===== src/rtl/csync_decoder.sv =====
`timescale 1ns/1ps
// Composite-sync separator: regenerated h_sync with flywheel, v_sync, field parity, line count, lock.
// h_sync rises SYNC_STAGES+GLITCH_MIN+1 cycles after the sync leading edge; v_sync one cycle after pw hits BROAD_MIN.
module csync_decoder #(
  parameter int SYNC_STAGES     = 2,
  parameter int SYNC_ACTIVE_LOW = 1,
  parameter int CNT_W           = 14,
  parameter int GLITCH_MIN      = 50,
  parameter int LINE_MIN        = 4800,
  parameter int LINE_MAX        = 8000,
  parameter int HALF_LO         = 1600,
  parameter int HALF_HI         = 4800,
  parameter int BROAD_MIN       = 1500,
  parameter int HS_OUT_W        = 470,
  parameter int LOCK_LINES      = 8,
  parameter int MISS_MAX        = 4
) (
  input  logic       sysClock,
  input  logic       nReset,
  input  logic       csync_in,
  output logic       h_sync,
  output logic       v_sync,
  output logic       field,
  output logic [9:0] line_count,
  output logic       locked
);
  localparam logic [CNT_W-1:0] CNT_MAX = '1;
  localparam int GOOD_W = $clog2(LOCK_LINES + 1);
  localparam int MISS_W = $clog2(MISS_MAX + 1);
  localparam logic IDLE = (SYNC_ACTIVE_LOW != 0);

  logic [1:0]             rst_sync;
  logic                   rst_n;
  logic [SYNC_STAGES-1:0] sync_q;
  logic                   s;
  logic [CNT_W-1:0]       pw, timer, phase, hs_cnt;
  logic                   armed;
  logic [GOOD_W-1:0]      good, good_next;
  logic [MISS_W-1:0]      miss;
  logic                   qual, real_edge, synth_edge, any_edge, in_range, broad_hit, short_trail;

  // Assert asynchronously, release two clocks later so every state flop leaves reset together.
  always_ff @(posedge sysClock or negedge nReset) begin
    if (!nReset) rst_sync <= '0;
    else         rst_sync <= {rst_sync[0], 1'b1};
  end
  assign rst_n = rst_sync[1];

  always_ff @(posedge sysClock or negedge rst_n) begin
    if (!rst_n) sync_q <= {SYNC_STAGES{IDLE}};
    else        sync_q <= {sync_q[SYNC_STAGES-2:0], csync_in};
  end
  assign s = sync_q[SYNC_STAGES-1] ^ IDLE;

  always_comb begin
    qual        = (pw == CNT_W'(GLITCH_MIN));
    real_edge   = qual && (armed || (timer >= CNT_W'(LINE_MIN)));
    synth_edge  = locked && (timer == CNT_W'(LINE_MAX)) && !real_edge;
    any_edge    = real_edge || synth_edge;
    in_range    = (timer >= CNT_W'(LINE_MIN)) && (timer <= CNT_W'(LINE_MAX));
    good_next   = in_range ? ((good == GOOD_W'(LOCK_LINES)) ? good : good + 1'b1) : GOOD_W'(1);
    broad_hit   = (pw == CNT_W'(BROAD_MIN)) && !v_sync;
    // pw still holds the finished pulse width for the single cycle after s falls.
    short_trail = !s && (pw >= CNT_W'(GLITCH_MIN)) && (pw < CNT_W'(BROAD_MIN));
  end

  always_ff @(posedge sysClock or negedge rst_n) begin
    if (!rst_n) begin
      pw         <= '0;
      timer      <= '0;
      phase      <= '0;
      hs_cnt     <= '0;
      armed      <= 1'b1;
      good       <= '0;
      miss       <= '0;
      h_sync     <= 1'b0;
      v_sync     <= 1'b0;
      field      <= 1'b0;
      line_count <= '0;
      locked     <= 1'b0;
    end else begin
      if (!s)                 pw <= '0;
      else if (pw != CNT_MAX) pw <= pw + 1'b1;

      if (any_edge)              timer <= '0;
      else if (timer != CNT_MAX) timer <= timer + 1'b1;

      if (qual) phase <= timer;

      if (real_edge) begin
        armed <= 1'b0;
        miss  <= '0;
        good  <= good_next;
        if (good_next == GOOD_W'(LOCK_LINES)) locked <= 1'b1;
      end else if (synth_edge) begin
        miss <= miss + 1'b1;
        if (miss == MISS_W'(MISS_MAX - 1)) begin
          locked <= 1'b0;
          armed  <= 1'b1;
          good   <= '0;
        end
      end

      if (any_edge) begin
        h_sync <= 1'b1;
        hs_cnt <= CNT_W'(HS_OUT_W - 1);
      end else if (h_sync) begin
        if (hs_cnt == '0) h_sync <= 1'b0;
        else              hs_cnt <= hs_cnt - 1'b1;
      end

      if (broad_hit) begin
        v_sync     <= 1'b1;
        line_count <= 10'd1;
        field      <= (phase >= CNT_W'(HALF_LO)) && (phase < CNT_W'(HALF_HI));
      end else begin
        if (any_edge && (line_count != 10'h3ff)) line_count <= line_count + 1'b1;
        if (short_trail && v_sync)               v_sync <= 1'b0;
      end
    end
  end
endmodule

===== config.mk =====
export PLATFORM = ihp-sg13g2
export DESIGN_NAME = csync_decoder
export DESIGN_NICKNAME = d
export VERILOG_FILES = /design/src/rtl/csync_decoder.sv
export SDC_FILE = /design/constraint.sdc
export NUM_CORES = 1
export LEC_CHECK = 0
export BUFFER_PORTS_ARGS = -buffer_cell sg13g2_buf_1
export CAP_MARGIN = 20
export CORE_MARGIN = 20
export CORE_UTILIZATION = 43
export DETAILED_ROUTE_END_ITERATION = 7
export PLACE_DENSITY = 0.62
export SLEW_MARGIN = 25
export SYNTH_ARGS = -nofsm -noshare
export SYNTH_HDL_FRONTEND = slang
export SYNTH_SLANG_ARGS = --single-unit

===== constraint.sdc =====
create_clock -name sysClock -period 2.5 [get_ports sysClock]
set_input_delay 0.125 -clock sysClock [delete_from_list [all_inputs] [get_ports sysClock]]
set_output_delay 0.125 -clock sysClock [all_outputs]
set_load 0.01 [all_outputs]

==> run_summary.xml <==
<?xml version="1.0" encoding="UTF-8"?>
<metrics>
  <group name="outcome">
    <metric name="run_status" unit="">finished, violations left</metric>
    <metric name="violations" unit="">fanout limit</metric>
  </group>
  <group name="timing">
    <metric name="max_slew.worst_pin.slew" unit="ps">322</metric>
    <metric name="post-route-min-period" unit="ps">1610</metric>
    <metric name="max_freq" unit="MHz">622</metric>
    <metric name="fin_tns_setup" unit="ps">0</metric>
    <metric name="fin_skew" unit="ps">8.06</metric>
    <metric name="setup-violations-final" unit="">0</metric>
    <metric name="drv_fanout" unit="">1</metric>
    <metric name="timing_max_transition_violations_final" unit="">0</metric>
    <metric name="rsz_0062_raised_after_global_routing" unit="">no</metric>
    <metric name="timing.slew.headroom" unit="">0.872</metric>
    <metric name="hold-worst-slack" unit="ps">192</metric>
    <metric name="final.period_utilization" unit="">0.643</metric>
    <metric name="final_hold_viols" unit="">0</metric>
  </group>
  <group name="yosys">
    <metric name="synth_sequential_area_ratio" unit="">0.547</metric>
    <metric name="synth.cell_area" unit="µm²">6800</metric>
    <metric name="number_of_library_cell_types_mapped_by_synthesis" unit="">36</metric>
    <metric name="nets_in_the_synthesized_netlist" unit="">380</metric>
    <metric name="synth_top_flop_cell" unit="">sg13g2_dfrbpq_1</metric>
    <metric name="yosys-top-cells-area" unit="">sg13g2_dfrbpq_1, sg13g2_a21oi_1, sg13g2_nand2_1</metric>
    <metric name="post_synth.cell_area_avg" unit="µm²">18.0</metric>
    <metric name="yosys.area.top_type_share" unit="">0.547</metric>
    <metric name="ys_warn_count" unit="">1</metric>
    <metric name="netlist_instances" unit="">377</metric>
    <metric name="synth_top_cell_by_area" unit="">sg13g2_dfrbpq_1</metric>
    <metric name="yosys_register_bits" unit="">76</metric>
  </group>
  <group name="clock_network">
    <metric name="cts_resized" unit="">0</metric>
    <metric name="cts_tree" unit="">built</metric>
    <metric name="cts_root_buffer" unit="">sg13g2_buf_4</metric>
    <metric name="cts-buffers-inserted" unit="">17</metric>
    <metric name="clock_path_buffers" unit="">2</metric>
    <metric name="clock_edge_transition_at_the_registers_on_the_reported_setup_and_hold_paths" unit="ps">30</metric>
    <metric name="numClockSinks" unit="">76</metric>
    <metric name="clock_tree.htree_level_count" unit="">4</metric>
    <metric name="insertion_delay" unit="ps">330</metric>
  </group>
  <group name="setup_path">
    <metric name="crit_arrival" unit="ps">1810</metric>
    <metric name="setup.worst_path.start" unit="">pw[6]</metric>
    <metric name="timing.reg2reg.setup_slack" unit="ps">890</metric>
    <metric name="worst_setup_path_start_kind" unit="">flop</metric>
    <metric name="critPathBufInv" unit="">1</metric>
    <metric name="worst_r2r_startpoint" unit="">pw[6]</metric>
    <metric name="path_delay_family" unit="">simple AND/OR/NAND/NOR gates</metric>
    <metric name="path_depth" unit="">7</metric>
    <metric name="worst_setup_path_class" unit="">flop to flop</metric>
    <metric name="crit-reg2reg-capture" unit="">line_count[4]</metric>
    <metric name="timing.critical_path.to" unit="">line_count[4]</metric>
    <metric name="element_type_at_the_critical_path_end" unit="">flop</metric>
    <metric name="slowest_stage" unit="">sg13g2_or3_1</metric>
    <metric name="crit_chain" unit="">nor4_2 &gt; nand3b_1 &gt; or3_1 &gt; nand2_1 &gt; buf_1 &gt; nand3b_1 &gt; a21oi_1</metric>
    <metric name="crit_path_max_incr_delay" unit="ps">260</metric>
    <metric name="timing.reg2reg.worst_path_depth" unit="">7</metric>
    <metric name="timing.critical_path.mode_cell" unit="">sg13g2_nand3b_1</metric>
    <metric name="cp.required" unit="ps">2700</metric>
    <metric name="peak_fanout_along_the_critical_path" unit="">8</metric>
  </group>
  <group name="power">
    <metric name="p_clk_frac" unit="">0.325</metric>
    <metric name="power.share.combinational" unit="">0.012</metric>
    <metric name="vdd_ir_drop_max" unit="mV">4.63</metric>
    <metric name="power.switching" unit="mW">0.350</metric>
    <metric name="netSwitchingFraction" unit="">0.141</metric>
    <metric name="p_seq_frac" unit="">0.662</metric>
    <metric name="internal-power" unit="mW">2.14</metric>
    <metric name="power_density" unit="nW/µm²">334</metric>
    <metric name="leak_pwr" unit="nW">518</metric>
  </group>
  <group name="global_route">
    <metric name="globalRoutemetal2Util" unit="">0.132</metric>
    <metric name="first_global_vias" unit="">2735</metric>
    <metric name="busiest_layer" unit="">Metal2</metric>
    <metric name="globalRoutemetal3Util" unit="">0.0828</metric>
    <metric name="first_pass_grt_wire_length" unit="mm">16.8</metric>
    <metric name="globalRoutemetal4Util" unit="">0</metric>
    <metric name="antenna_violations_before_repair" unit="">0</metric>
    <metric name="grt_remaining_overflow" unit="">0</metric>
    <metric name="grt.total_usage" unit="">0.0523</metric>
    <metric name="grt_max_degree" unit="">17</metric>
  </group>
  <group name="floorplanning">
    <metric name="core_area" unit="µm²">15200</metric>
    <metric name="die_outline_width" unit="µm">166</metric>
    <metric name="io_pins" unit="">17</metric>
    <metric name="dieHeight" unit="µm">166</metric>
    <metric name="start_util" unit="">0.449</metric>
    <metric name="die_area" unit="µm²">27500</metric>
    <metric name="taps" unit="">0</metric>
    <metric name="core.rowCount" unit="">32</metric>
  </group>
  <group name="layout">
    <metric name="final_common_cell" unit="">sg13g2_dfrbpq_1</metric>
    <metric name="num-nets-final" unit="">431</metric>
    <metric name="drive_gt1_frac" unit="">0.0651</metric>
    <metric name="most-common-layout-cells" unit="">sg13g2_dfrbpq_1, sg13g2_buf_1, sg13g2_nand2_1</metric>
    <metric name="area_growth" unit="%">9.65</metric>
    <metric name="antenna_cells" unit="">0</metric>
  </group>
  <group name="route">
    <metric name="viasPerCell" unit="">6.40</metric>
    <metric name="antenna_left" unit="">0</metric>
    <metric name="post-route-drc-count" unit="">0</metric>
    <metric name="vias" unit="">2751</metric>
    <metric name="drt_first_pass_iters" unit="">4</metric>
    <metric name="drt_iter0_markers" unit="">70</metric>
    <metric name="route.final.wire_length" unit="mm">10.3</metric>
    <metric name="route.detailed.wl_per_inst" unit="µm">23.9</metric>
  </group>
  <group name="place">
    <metric name="portBuffers" unit="">16</metric>
    <metric name="gp_congestion" unit="">0.478</metric>
    <metric name="hpwl" unit="mm">7.49</metric>
  </group>
  <group name="run">
    <metric name="cap_violations" unit="">0</metric>
  </group>
  <group name="hold_path">
    <metric name="min-delay-start" unit="">rst_sync[0]</metric>
    <metric name="holdCritPathClass" unit="">flop to flop</metric>
  </group>
</metrics>
-- power by group through the flow --
stage          clock network (mW)  logic [mW]  registers [mW]
6_report                    0.811      0.0311            1.65
5_1_grt                     0.876      0.0343            1.65
4_1_cts                     0.832      0.0314            1.65
3_5_place_dp                    0      0.0292            1.67
3_3_place_gp                    0      0.0295            1.67
2_1_floorplan                   0     0.00950            1.68
-- cells by family (layout without fill, tap and decap cells) --
kind of cell,count (synthesis),after routing,share of synthesized area
AND/OR/NAND/NOR,178,178,0.257
AO/OA/AOI/OAI,63,63,0.0883
XOR/XNOR,30,30,0.0640
flip-flops,76,76,0.547
other,1,1,0.00107
buffers and inverters,20,73,0.0189
multiplexers,9,9,0.0240
-- cells in the mapped netlist, types with 3 or more instances --
master / number
sg13g2_nor3_1: 12
sg13g2_nand2b_1: 6
sg13g2_nand2_1: 34
sg13g2_xor2_1: 14
sg13g2_or2_1: 6
sg13g2_nand3b_1: 5
sg13g2_nor4_2: 4
sg13g2_a21oi_1: 28
sg13g2_or3_1: 9
sg13g2_a21o_1: 6
sg13g2_and2_1: 19
sg13g2_nor2_1: 23
sg13g2_nand3_1: 17
sg13g2_o21ai_1: 27
sg13g2_buf_1: 4
sg13g2_nor2b_1: 3
sg13g2_and3_1: 6
sg13g2_and4_1: 6
sg13g2_or4_1: 4
sg13g2_xnor2_1: 16
sg13g2_nand4_1: 13
sg13g2_inv_1: 14
sg13g2_nor4_1: 5
sg13g2_mux2_1: 9
sg13g2_dfrbpq_1: 76
-- area by class of cell --
| cell class | count | area (µm²) |
|---|---|---|
| Clock buffer | 17 | 392 |
| Tie cell | 1 | 7.26 |
| Clock inverter | 4 | 21.8 |
| Sequential cell | 76 | 3720 |
| Multi-Input combinational cell | 280 | 2940 |
| Fill cell | 863 | 7690 |
| Timing Repair Buffer | 38 | 296 |
| Inverter | 14 | 76.2 |
-- sequential cells by signal (all words and copies together) (netlist names), 2 cells and up --
name        cells
timer          14
line_count     10
good            4
sync_q          2
pw             14
miss            3
phase           8
rst_sync        2
hs_cnt         14
-- layer usage --
metal   vias to the layer above  routed length (µm)
Metal5                        -                   0
Metal4                        0                 155
Metal3                       32                4480
Metal2                     1224                5640
Metal1                     1495                   -
-- worst min-delay path by stage --
stage	depth (start not counted)	endpoint	slack, ps
floorplan	1	sync_q[0]	180
global placement	0	sync_q[1]	190
detailed placement	0	rst_sync[1]	180
CTS	0	rst_sync[1]	190
global route	0	rst_sync[1]	200
finish	0	rst_sync[1]	190
-- repair_timing --
| action | CTS | global route |
|---|---|---|
| endpoints found under the hold margin | 3 | 0 |
| setup buffers | 0 | 0 |
| hold buffers | 2 | 0 |
-- per-stage QoR --
| stage | worst slack [ps] | util | total power, mW | cells | cell area, µm² |
|---|---|---|---|---|---|
| floorplan | 865 | - | 1.69 | 377 | 6800 |
| global placement | 930 | 0.463 | 1.70 | 407 | 7010 |
| detailed placement | 893 | 0.463 | 1.70 | 407 | 7010 |
| CTS | 861 | 0.492 | 2.51 | 430 | 7460 |
| global route | 754 | 0.492 | 2.56 | 430 | 7460 |
| finish | 893 | 0.492 | 2.49 | 430 | 7460 |
Power figures use the tool's default switching activity.
